## src/rtl/sdram_wr_pkg.sv

```systemverilog
// Shared types for the SDRAM pixel write combiner: FSM states, bus widths, FIFO entry.
package sdram_wr_pkg;

  localparam int ADDR_W = 24;
  localparam int DATA_W = 16;

  typedef enum logic [2:0] {
    ST_IDLE,
    ST_SCAN,
    ST_REQ,
    ST_DATA,
    ST_WAIT_DONE
  } state_t;

  // cont marks an entry that directly follows the previous push in the same page
  typedef struct packed {
    logic              cont;
    logic [ADDR_W-1:0] addr;
    logic [DATA_W-1:0] data;
  } entry_t;

endpackage

```

## src/rtl/sync_fifo_scan.sv

```systemverilog
// Register-array FIFO with show-ahead head and a second read port that peeks
// the cont flag at an offset from the head, used to size bursts.
module sync_fifo_scan
  import sdram_wr_pkg::*;
#(
  parameter int AW = 4
) (
  input  logic              clk,
  input  logic              rst,
  input  logic              push,
  input  entry_t            push_entry,
  input  logic              pop,
  input  logic [AW:0]       scan_off,
  output logic [ADDR_W-1:0] head_addr,
  output logic [DATA_W-1:0] head_data,
  output logic              scan_cont,
  output logic [AW:0]       count,
  output logic              full,
  output logic              empty
);

  entry_t      mem [2**AW];
  logic [AW:0] wr_ptr, rd_ptr, scan_ptr;
  logic        do_pop;

  assign do_pop   = pop && !empty;
  assign count    = wr_ptr - rd_ptr;
  assign empty    = (wr_ptr == rd_ptr);
  assign full     = (wr_ptr[AW] != rd_ptr[AW]) && (wr_ptr[AW-1:0] == rd_ptr[AW-1:0]);
  assign scan_ptr = rd_ptr + scan_off;

  assign head_addr = mem[rd_ptr[AW-1:0]].addr;
  assign head_data = mem[rd_ptr[AW-1:0]].data;
  assign scan_cont = mem[scan_ptr[AW-1:0]].cont;

  // storage write; contents need no reset since pointers gate visibility
  always_ff @(posedge clk) begin
    if (push && !full) mem[wr_ptr[AW-1:0]] <= push_entry;
  end

  // pointer update; the extra MSB distinguishes full from empty
  always_ff @(posedge clk) begin
    if (rst) begin
      wr_ptr <= '0;
      rd_ptr <= '0;
    end else begin
      if (push && !full) wr_ptr <= wr_ptr + 1'b1;
      if (do_pop)        rd_ptr <= rd_ptr + 1'b1;
    end
  end

endmodule

```

## src/rtl/sdram_pixel_write_combiner.sv

```systemverilog
// Buffers single-pixel writes and merges runs of consecutive addresses into
// SDRAM bursts of up to BURST_MAX words, never crossing a page.
module sdram_pixel_write_combiner
  import sdram_wr_pkg::*;
#(
  parameter int FIFO_AW   = 4,
  parameter int BURST_MAX = 8,
  parameter int PAGE_AW   = 8,
  parameter int TIMEOUT   = 64
) (
  input  logic              clk,
  input  logic              rst,
  input  logic              s_valid,
  output logic              s_ready,
  input  logic [ADDR_W-1:0] s_addr,
  input  logic [DATA_W-1:0] s_data,
  input  logic              flush,
  output logic              idle,
  output logic              m_req,
  input  logic              m_gnt,
  output logic [ADDR_W-1:0] m_addr,
  output logic [FIFO_AW:0]  m_len,
  input  logic              m_data_req,
  output logic [DATA_W-1:0] m_data,
  input  logic              m_done,
  output logic              overflow
);

  localparam int TW = $clog2(TIMEOUT + 1);
  localparam logic [FIFO_AW:0] BMAX = (FIFO_AW+1)'(BURST_MAX);
  localparam logic [TW-1:0]    TMAX = TW'(TIMEOUT);

  state_t              state, state_nx;
  logic                push_req, wr_en, pop;
  logic                full, empty, scan_cont, scan_grow;
  logic [FIFO_AW:0]    count, scan_len, rem;
  logic [ADDR_W-1:0]   head_addr, last_addr;
  logic [DATA_W-1:0]   head_data;
  logic                have_last, cont_in, flush_pending;
  logic [TW-1:0]       timer;
  entry_t              push_entry;

  // a new handshake opens only while s_ready is low; full FIFO makes it wait
  assign push_req = s_valid && !s_ready;
  assign wr_en    = push_req && !full;

  assign cont_in = have_last && (s_addr == last_addr + ADDR_W'(1)) &&
                   (s_addr[PAGE_AW-1:0] != '0);
  assign push_entry = '{cont: cont_in, addr: s_addr, data: s_data};

  assign idle   = empty && (state == ST_IDLE);
  assign m_data = empty ? '0 : head_data;

  sync_fifo_scan #(.AW(FIFO_AW)) u_fifo (
    .clk        (clk),
    .rst        (rst),
    .push       (wr_en),
    .push_entry (push_entry),
    .pop        (pop),
    .scan_off   (scan_len),
    .head_addr  (head_addr),
    .head_data  (head_data),
    .scan_cont  (scan_cont),
    .count      (count),
    .full       (full),
    .empty      (empty)
  );

  // four-phase acknowledge: rise after the push, fall once s_valid is seen low
  always_ff @(posedge clk) begin
    if (rst)            s_ready <= 1'b0;
    else if (wr_en)     s_ready <= 1'b1;
    else if (!s_valid)  s_ready <= 1'b0;
  end

  // remember the previous pushed address for contiguity detection
  always_ff @(posedge clk) begin
    if (rst) begin
      last_addr <= '0;
      have_last <= 1'b0;
    end else if (wr_en) begin
      last_addr <= s_addr;
      have_last <= 1'b1;
    end
  end

  // inactivity timer forcing out partial bursts
  always_ff @(posedge clk) begin
    if (rst)                  timer <= '0;
    else if (wr_en || empty)  timer <= '0;
    else if (timer != TMAX)   timer <= timer + 1'b1;
  end

  // flush request held until everything has drained; a new flush wins
  always_ff @(posedge clk) begin
    if (rst)        flush_pending <= 1'b0;
    else if (flush) flush_pending <= 1'b1;
    else if (idle)  flush_pending <= 1'b0;
  end

  // sticky error flag; the handshake gating should keep this at zero
  always_ff @(posedge clk) begin
    if (rst)               overflow <= 1'b0;
    else if (wr_en && full) overflow <= 1'b1;
  end

  // the burst can extend while the next entry exists, is contiguous and fits
  assign scan_grow = (scan_len < count) && (scan_len < BMAX) && scan_cont;

  // FSM state register
  always_ff @(posedge clk) begin
    if (rst) state <= ST_IDLE;
    else     state <= state_nx;
  end

  // FSM next-state logic
  always_comb begin
    state_nx = state;
    case (state)
      ST_IDLE:
        if (count >= BMAX ||
            (count != '0 && (timer == TMAX || flush_pending))) state_nx = ST_SCAN;
      ST_SCAN:      if (!scan_grow)               state_nx = ST_REQ;
      ST_REQ:       if (m_gnt)                    state_nx = ST_DATA;
      ST_DATA:      if (pop && rem == 1)          state_nx = ST_WAIT_DONE;
      ST_WAIT_DONE: if (m_done)                   state_nx = ST_IDLE;
      default:                                    state_nx = ST_IDLE;
    endcase
  end

  // FSM outputs: request strobe and pop gating (extra data requests ignored)
  always_comb begin
    m_req = (state == ST_REQ);
    pop   = (state == ST_DATA) && m_data_req && (rem != '0);
  end

  // burst bookkeeping: scan length, latched address/length, words remaining
  always_ff @(posedge clk) begin
    if (rst) begin
      scan_len <= '0;
      m_addr   <= '0;
      m_len    <= '0;
      rem      <= '0;
    end else begin
      case (state)
        ST_IDLE: scan_len <= (FIFO_AW+1)'(1);
        ST_SCAN:
          if (scan_grow) scan_len <= scan_len + 1'b1;
          else begin
            m_addr <= head_addr;
            m_len  <= scan_len;
          end
        ST_REQ:  if (m_gnt) rem <= m_len;
        ST_DATA: if (pop)   rem <= rem - 1'b1;
        default: ;
      endcase
    end
  end

endmodule

```

## config.mk

```make
export PLATFORM = ihp-sg13g2
export DESIGN_NAME = sdram_pixel_write_combiner
export DESIGN_NICKNAME = d
export VERILOG_FILES = /design/src/rtl/sdram_wr_pkg.sv /design/src/rtl/sync_fifo_scan.sv /design/src/rtl/sdram_pixel_write_combiner.sv
export SDC_FILE = /design/constraint.sdc
export NUM_CORES = 1
export LEC_CHECK = 0
export ABC_AREA = 1
export BUFFER_PORTS_ARGS = -buffer_cell sg13g2_buf_2
export CORE_MARGIN = 20
export CORE_UTILIZATION = 50
export CTS_CLUSTER_SIZE = 4
export DETAILED_ROUTE_END_ITERATION = 8
export HOLD_SLACK_MARGIN = 0.05
export PLACE_DENSITY = 0.77
export SKIP_LAST_GASP = 1
export SLEW_MARGIN = 0
export SYNTH_ARGS = -nofsm -noshare
export SYNTH_HDL_FRONTEND = slang
export SYNTH_SLANG_ARGS = --single-unit
```

## constraint.sdc

```tcl
create_clock -name clk -period 3.8 [get_ports clk]
set_input_delay 0.57 -clock clk [delete_from_list [all_inputs] [get_ports clk]]
set_output_delay 0.57 -clock clk [all_outputs]
set_load 0.01 [all_outputs]
```

==> results of run 1 <==
==> routing by layer <==
| metal | track usage | wire length [µm] | vias up | part of all wire |
|---|---|---|---|---|
| Metal4 | 0.008018 | 9154 | 19 | 0.064 |
| Metal2 | 0.2852 | 73170 | 14830 | 0.51 |
| Metal5 | 0 | 108 | - | 0.00076 |
| Metal3 | 0.1740 | 60200 | 1261 | 0.42 |
| Metal1 | - | - | 16140 | - |
==> Yosys cell counts, types with 6 or more instances <==
library cell	count
nand2b_1	70
a21oi_2	11
nor3_1	78
buf_2	79
nor2b_1	16
xnor2_1	10
buf_1	296
inv_1	229
and2_1	14
xor2_1	9
nand4_1	6
nand3_1	110
a221oi_1	69
nand2_1	923
nor2_1	122
mux2_1	26
a22oi_1	19
a21o_1	18
dfrbpq_1	746
o21ai_1	844
nor2_2	6
a21oi_1	387
==> registers in the layout, summed over array words and instances (netlist names), named ones only <==
signal	flops
state	3
s_ready	1
u_fifo.rd_ptr	5
have_last	1
rem	5
m_len	5
u_fifo.mem	656
m_addr	24
flush_pending	1
last_addr	24
scan_len	5
timer	7
u_fifo.wr_ptr	5
==> cells by family after synthesis <==
group           after synthesis  share of synthesized area
buf+inv                     618                    0.06695
simple gates               1366                     0.1629
compound gates             1348                     0.1963
mux                          26                   0.007256
xor+xnor                     19                   0.004242
flops                       746                     0.5621
other cells                   2                  0.0002232
==> cell usage in the layout (no fill, tap or decap), types with 110 or more instances in the layout <==
master	count
nand2_1	923
o21ai_1	844
dfrbpq_1	746
tiehi	746
buf_1	502
a21oi_1	387
buf_16	241
inv_1	229
nor2_1	122
nand3_1	110
==> cell type report <==
| type | instances | area, µm² |
|---|---|---|
| clock buffer | 241 | 10930 |
| fill | 6035 | 44940 |
| tie | 747 | 5421 |
| sequential | 746 | 36550 |
| inverter | 234 | 1290 |
| multi-input combinational | 2759 | 24110 |
| timing repair buffer | 612 | 4663 |
| antenna | 2 | 10.89 |
| clock inverter | 1 | 7.258 |
==> worst min-delay path by stage <==
stage | startpoint | endpoint | depth (start not counted)
floorplan | timer[0] | timer[0] | 1
global placement | timer[0] | timer[0] | 1
detailed placement | timer[0] | timer[0] | 1
CTS | rst | flush_pending | 2
global route | flush | flush_pending | 3
finish | timer[0] | timer[0] | 1
==> power by group through the flow <==
stage / Combinational (mW) / Clock [mW] / Sequential (mW)
6_report: 1.47 / 12.5 / 11.8
5_1_grt: 1.66 / 12.8 / 11.9
4_1_cts: 1.46 / 12.5 / 11.8
3_5_place_dp: 1.43 / 0 / 11.9
3_3_place_gp: 1.39 / 0 / 11.9
2_1_floorplan: 0.992 / 0 / 11.8
==> stage by stage <==
stage	utilization	instances	setup WS [ns]
after floorplan	-	4870	1.658
after global placement	0.5631	5098	1.082
after detailed placement	0.5631	5098	1.019
after CTS	0.6486	5340	0.8111
after global routing	0.6486	5340	0.5940
final	0.6487	5342	0.8867
==> impl_metrics.yaml, run 1 <==
logic_synthesis:
  synth.distinct_cells: 34
  avgSynthCellArea_um2: 15.76
  netlist_instances: 4125
  synth-seq-area-share: 0.5621
  ys_seq_elements: 746
  yosysTopAreaCell: "dfrbpq_1"
  ys.flop_type: "dfrbpq_1"
  yosys_warnings: 1
  synth_area_leaders: "dfrbpq_1 (56%), o21ai_1 (12%), nand2_1 (10%)"
  syn_area_mm2: 0.06502
  synth_top_area_frac: 0.5621
grt:
  antenna_found_initial: 0
  grt_pass1_vias: 31470
  grt-ovfl-total: 0
  grt_max_degree: 17
  grt_pass1_wl_um: 219400
  grt_usage: 0.1139
routing:
  post-route-drc-count: 0
  vias_per_cell: 6.036
  first_iter_violations: 2068
  dr.pass1.iters: 5
  vias: 32250
  wl_per_cell_um: 26.70
  drtAntennaViolNets: 0
  wirelength_um: 142600
power_and_ir_drop:
  swShare: 0.1732
  power_density_mw_per_mm2: 310.1
  power.switching_mw: 4.456
  pwr-share-clk: 0.484
  ir_drop_mv: 19.67
  p_leak_nw: 3417
  seq_power_share: 0.459
  p_int_mw: 21.27
  pwr-share-comb: 0.057
  finalPower_mw: 25.73
floorplan:
  rows: 94
  io_pins: 96
  dieArea_mm2: 0.1605
  n_tap_cell: 0
  die_y_um: 400.6
  die_w_um: 400.6
  core-area_mm2: 0.1279
  start_util: 0.5083
sta:
  worst_pin_slew_ns: 0.5397
  hold_violations: 0
  rsz0062_at_grt: "false"
  clock_skew_ns: 0.02107
  max_slew_margin: 0.7848
  hold_slack_ns: 0.2808
  final-setup-viol-count: 0
  drv_fanout: 1
  layout_min_cycle_time_ns: 2.913
  fin_crit_sh: 0.7667
  drv_slew: 0
  fmax_mhz: 343.2
  tns_ns: 0
worst_setup_path:
  crit_family: "buffers and inverters"
  worstSetupPathType: "flop to output port"
  critPathMostFrequentCell: "buf_1"
  r2r_cells: 17
  crit_chain: "buf_1 > buf_1 > buf_1 > buf_1 > buf_1 > buf_1 > a21oi_1 > a221oi_1 > nor3_1 > nor3_1 > buf_2"
  max_stage_delay_ns: 0.20
  crit_buf_inv: 7
  r2r-start: "last_addr[1]"
  critPathSlowestCell: "buf_1"
  rr_endpoint: "u_fifo.mem[5][40]"
  worstPathArrival_ns: 2.34
  end_kind: "output port"
  cp.required_ns: 3.23
  ff2ff_setup_slack_ns: 0.97
  startpoint_type: "flop"
  cp_num_cells: 11
  cp_max_fo: 8
  critical_path.endpoint: "m_data[6]"
clock_tree:
  htreeDepth: 5
  cts_buffers: 236
  ctsHoldBuffers: 0
  tritoncts: "built"
  cts_num_sinks: 746
  root_buffer: "buf_16"
  clockBufferDepth: 4
  path_clk_slew_ns: 0.02
  post-cts-setup-buffers: 0
  clk_latency_ns: 0.41
  cts_resized: 0
outcome:
  violations: "fanout limit"
  status: "finished with violations"
layout:
  drive_gt1_frac: 0.07191
  nets: 5383
  final_area_mm2: 0.08298
  area_growth_pct: 27.62
place:
  postPlaceCellArea_mm2: 0.07203
  portBuffers: 94
  finalWeightedCongestion: 0.4694
  dp_hpwl_um: 103500
hold_path:
  min_path_type: "flop to flop"
run:
  maxCapViolCount: 0
Power figures use the tool's default switching activity.
==> run 2: changes to the inputs <==
==> constraint.sdc (replaced) <==
create_clock -name clk -period 2.85 [get_ports clk]
set_input_delay 0.4275 -clock clk [delete_from_list [all_inputs] [get_ports clk]]
set_output_delay 0.4275 -clock clk [all_outputs]
set_load 0.01 [all_outputs]
==> impl_metrics.yaml, run 2 (same netlist as run 1, synthesis figures left out) <==
outcome:
  status: "finished with violations"
  violations: "fanout limit"
grt:
  antenna_found_initial: 0
  grt_pass1_vias: 31610
  grt-ovfl-total: 0
  grt_pass1_wl_um: 223400
  grt_usage: 0.1160
  grt_max_degree: 17
floorplan:
  io_pins: 96
  die_y_um: 400.6
  core-area_mm2: 0.1279
  start_util: 0.5083
  n_tap_cell: 0
  die_w_um: 400.6
  dieArea_mm2: 0.1605
  rows: 94
routing:
  post-route-drc-count: 0
  drtAntennaViolNets: 0
  vias: 32370
  vias_per_cell: 6.025
  wl_per_cell_um: 26.92
  wirelength_um: 144600
  dr.pass1.iters: 5
  first_iter_violations: 2057
worst_setup_path:
  crit_chain: "nand2_2 > nor3_2 > nand4_1 > nor3_2 > nand3_1 > nor3_2 > nand3_1 > nor2_2 > nand3_1 > nand2_2 > a21oi_2 > nor3_1 > nand2_2 > nor2_2 > nand3_1 > buf_4 > buf_4 > a21oi_1"
  worstPathArrival_ns: 2.94
  max_stage_delay_ns: 0.25
  crit_family: "simple AND/OR/NAND/NOR gates"
  critPathSlowestCell: "nand4_1"
  critPathMostFrequentCell: "nand3_1"
  cp.required_ns: 3.12
  crit_buf_inv: 2
  worstSetupPathType: "flop to flop"
  cp_max_fo: 8
  end_kind: "flop"
  ff2ff_setup_slack_ns: 0.18
  startpoint_type: "flop"
run:
  maxCapViolCount: 0
clock_tree:
  clockBufferDepth: 4
  htreeDepth: 5
  ctsHoldBuffers: 0
  path_clk_slew_ns: 0.02
  root_buffer: "buf_16"
  cts_buffers: 236
  clk_latency_ns: 0.42
  cts_num_sinks: 746
  tritoncts: "built"
place:
  portBuffers: 94
  finalWeightedCongestion: 0.4671
  postPlaceCellArea_mm2: 0.07237
  dp_hpwl_um: 104200
sta:
  fmax_mhz: 374.8
  final-setup-viol-count: 0
  worst_pin_slew_ns: 0.6540
  rsz0062_at_grt: "true"
  max_slew_margin: 0.7392
  tns_ns: 0
  drv_fanout: 1
  fin_crit_sh: 0.9363
  hold_violations: 0
  drv_slew: 0
  layout_min_cycle_time_ns: 2.668
  clock_skew_ns: 0.01812
layout:
  final_common_cell: "nand2_1"
  largest_reg_flops: 656
  fillers: 6022
  mostFrequentLayoutCells: "nand2_1 (923), o21ai_1 (844), dfrbpq_1 (746), tiehi (746), buf_1 (497)"
  final_area_mm2: 0.08336
  nets: 5415
  multiInputGateArea_mm2: 0.02411
  ff_latch_area_mm2: 0.03655
  drive_gt1_frac: 0.07856
  area_growth_pct: 28.20
  final_core_util: 0.6517
power_and_ir_drop:
  p_leak_nw: 3399
  power_density_mw_per_mm2: 412.0
  finalPower_mw: 34.35
  ir_drop_mv: 17.09
hold_path:
  min_path_type: "primary input to flop"
[run 2: changes by cell type in the layout (fill, tap and decap cells not counted), sizes merged]
cell	before	now
buf	853	885
antennanp	2	1
[run 2: where the power goes]
group | switching (mW) | internal, mW | total (mW)
clock network | 4.39 | 12.2 | 16.6
logic | 1.24 | 0.728 | 1.97
registers | 0.344 | 15.4 | 15.7
total | 5.97 | 28.4 | 34.3
[run 2: repair_timing]
action                                  CTS  global route
setup buffers                             0             4
gates resized for setup                   0             2
endpoints found under the setup margin    0            19
[run 2: worst register-to-register path: stages, from the launching register on]
cell and delay, ns:
dfrbpq_1 0.24, nand2_2 0.09, nor3_2 0.13, nand4_1 0.25
nor3_2 0.14, nand3_1 0.19, nor3_2 0.12, nand3_1 0.25
nor2_2 0.13, nand3_1 0.18, nand2_2 0.08, a21oi_2 0.07
nor3_1 0.15, nand2_2 0.07, nor2_2 0.06, nand3_1 0.10
buf_4 0.12, buf_4 0.11, a21oi_1 0.08
[run 2: cell type report]
class / count / area share
Multi-Input combinational cell: 2759 / 0.2892
Tie cell: 747 / 0.06504
Timing Repair Buffer: 644 / 0.06055
Sequential cell: 746 / 0.4384
Inverter: 234 / 0.01550
Clock inverter: 1 / 0.00008707
Clock buffer: 241 / 0.1311
Antenna cell: 1 / 0.00006530
[run 2: worst paths after layout]
path	startpoint	to	cells after the start
min	s_addr[22]	u_fifo.mem[15][38]	3
max	last_addr[0]	u_fifo.mem[1][40]	18
min reg2reg	timer[0]	timer[0]	1
max reg2reg	last_addr[0]	u_fifo.mem[1][40]	18
[run 2: layer usage]
metal | global-route usage | wire (µm) | part of all wire | vias up
Metal4 | 0.01014 | 9429 | 0.065 | 16
Metal1 | - | - | - | 16210
Metal5 | 0 | 176 | 0.0012 | -
Metal2 | 0.2893 | 74300 | 0.51 | 14980
Metal3 | 0.1765 | 60740 | 0.42 | 1160
[run 2: stage by stage]
step                hold slack, ns  instances  setup slack (ns)
floorplan                   0.2513       4870            0.7714
global placement            0.2668       5126            0.1710
detailed placement          0.2657       5126           0.05626
CTS                         0.1302       5368          0.007922
global route                0.1228       5372          -0.03636
finish                      0.2164       5373            0.1817
==> run 3: changes to the inputs <==
--- a/config.mk
+++ b/config.mk
@@ -7,12 +7,14 @@
 export LEC_CHECK = 0
 export ABC_AREA = 1
 export BUFFER_PORTS_ARGS = -buffer_cell sg13g2_buf_2
+export CELL_PAD_IN_SITES_DETAIL_PLACEMENT = 1
+export CELL_PAD_IN_SITES_GLOBAL_PLACEMENT = 1
 export CORE_MARGIN = 20
 export CORE_UTILIZATION = 50
 export CTS_CLUSTER_SIZE = 4
 export DETAILED_ROUTE_END_ITERATION = 8
 export HOLD_SLACK_MARGIN = 0.05
-export PLACE_DENSITY = 0.77
+export PLACE_DENSITY = 0.91
 export SKIP_LAST_GASP = 1
 export SLEW_MARGIN = 0
 export SYNTH_ARGS = -nofsm -noshare
==> impl_metrics.yaml, run 3 (same netlist as run 1, synthesis figures left out) <==
hold_path:
  holdPathStages: 2
  holdPathEnd: "flush_pending"
  min_path_type: "primary input to flop"
  min_from: "rst"
layout:
  area_growth_pct: 28.37
  instances_no_fill: 5391
  drive_gt1_frac: 0.07809
  n_antenna_cell: 0
  mostFrequentLayoutCells: "nand2_1 (920), o21ai_1 (844), tiehi (746)"
  fillers: 8051
  largest_reg_flops: 656
  final_common_cell: "nand2_1"
  nets: 5434
worst_setup_path:
  end_kind: "flop"
  worstSetupPathType: "flop to flop"
  rr_endpoint: "scan_len[2]"
  r2r_cells: 16
  r2r-start: "u_fifo.rd_ptr[1]"
  startpoint_type: "flop"
  cp_max_fo: 8
  worstPathArrival_ns: 3.32
  ff2ff_setup_slack_ns: -0.23
  cp.required_ns: 3.09
clock_tree:
  cts_num_sinks: 746
  ctsHoldBuffers: 0
  cts_buffers: 236
  tritoncts: "built"
  clk_latency_ns: 0.43
  htreeDepth: 5
  root_buffer: "buf_16"
  path_clk_slew_ns: 0.02
  clockBufferDepth: 4
place:
  preCtsSetupSlack_ns: 0.1608
  finalWeightedCongestion: 0.4934
  portBuffers: 94
  dp_hpwl_um: 118700
  dp_cells: 5134
floorplan:
  rows: 94
  n_tap_cell: 0
  die_w_um: 400.6
  start_util: 0.5083
  io_pins: 96
  die_y_um: 400.6
  core-area_mm2: 0.1279
  dieArea_mm2: 0.1605
sta:
  hold_violations: 0
  worst_pin_slew_ns: 0.5004
  rsz0062_at_grt: "true"
  final-setup-viol-count: 62
  layout_min_cycle_time_ns: 3.077
  drv_slew: 0
  drv_fanout: 1
  setup_slack_ns: -0.2273
  tns_ns: -4.462
  max_slew_margin: 0.8004
  hold_slack_ns: 0.2022
  fin_crit_sh: 1.080
  clock_skew_ns: 0.02904
  fmax_mhz: 325.0
routing:
  first_iter_violations: 5108
  vias_per_cell: 7.577
  post-route-drc-count: 0
  wl_per_cell_um: 45.19
  vias: 40850
  wirelength_um: 243600
  drtAntennaViolNets: 0
  dr.pass1.iters: 5
power_and_ir_drop:
  p_leak_nw: 2688
  ir_drop_mv: 9.519
  finalPower_mw: 35.79
  power_density_mw_per_mm2: 428.7
grt:
  grt_pass1_vias: 37290
  antenna_found_initial: 0
  grt-ovfl-total: 0
  grt_max_degree: 17
  grt_usage: 0.1654
  grt_pass1_wl_um: 307800
run:
  maxCapViolCount: 0
outcome:
  status: "finished with violations"
  violations: "fanout limit, setup timing"
run 3: cell types whose count changed in the layout (fill, tap and decap cells not counted), moves of 3 or more:
cell / delta
nand2_2: +3
buf_1: +29
nor3_2: +3
buf_4: -13
nor3_1: -3
nand2_1: -3
run 3: final cells by class:
cell class              instances  area [µm²]  share of cell area
clock buffers                 241       10930              0.1310
clock inverters                 1       7.258          0.00008695
inverters                     234        1294             0.01550
multi-input cells            2759       24140              0.2892
flip-flops and latches        746       36550              0.4379
tie cells                     747        5421             0.06495
repair buffers                663        5126             0.06141
run 3: what timing repair did:
item / 4_1_cts / 5_1_grt
pin swaps: 2 / 7
resized for setup: 6 / 14
endpoints found under the setup margin: 23 / 30
setup buffers: 4 / 12
run 3: worst max path at each step:
stage               depth (start not counted)        startpoint                 end
global route                               19      last_addr[0]   u_fifo.mem[0][40]
floorplan                                  22      last_addr[0]  u_fifo.mem[15][40]
global placement                           17      last_addr[1]   u_fifo.mem[3][40]
finish                                     16  u_fifo.rd_ptr[1]         scan_len[2]
detailed placement                         17      last_addr[1]   u_fifo.mem[0][40]
CTS                                        10              flop           m_data[5]
run 3: power by group:
part | internal [mW] | total, mW | switching (mW)
combinational | 0.729 | 2.47 | 1.74
sequential | 15.4 | 15.9 | 0.488
clock | 12.3 | 17.4 | 5.17
run 3: worst max-delay path, cell delays in order, from the launching register on:
cell and delay (ns):
dfrbpq_1 0.27, xor2_1 0.21, xor2_1 0.39, o21ai_1 0.16
o21ai_1 0.12, nand2_1 0.14, nand3_1 0.07, nand4_1 0.18
nand2_1 0.14, inv_4 0.09, nor3_1 0.22, inv_1 0.18
nor2_1 0.19, nand2_1 0.15, inv_1 0.09, nor2_1 0.07
nor3_1 0.20
run 3: per-layer routing:
| metal | track usage | up-vias | routed length [µm] |
|---|---|---|---|
| Metal2 | 0.4369 | 20530 | 116300 |
| Metal3 | 0.2299 | 4030 | 92010 |
| Metal4 | 0.01727 | 94 | 34760 |
| Metal5 | 0.0004027 | - | 566 |
| Metal1 | - | 16200 | - |
run 3: per-stage QoR:
step | instance area [µm²] | utilization
6_report | 83470 | 0.6525
4_1_cts | 83350 | 0.6516
3_5_place_dp | 72350 | 0.5656
3_3_place_gp | 72340 | 0.5655
2_1_floorplan | 70430 | -
5_1_grt | 83470 | 0.6525
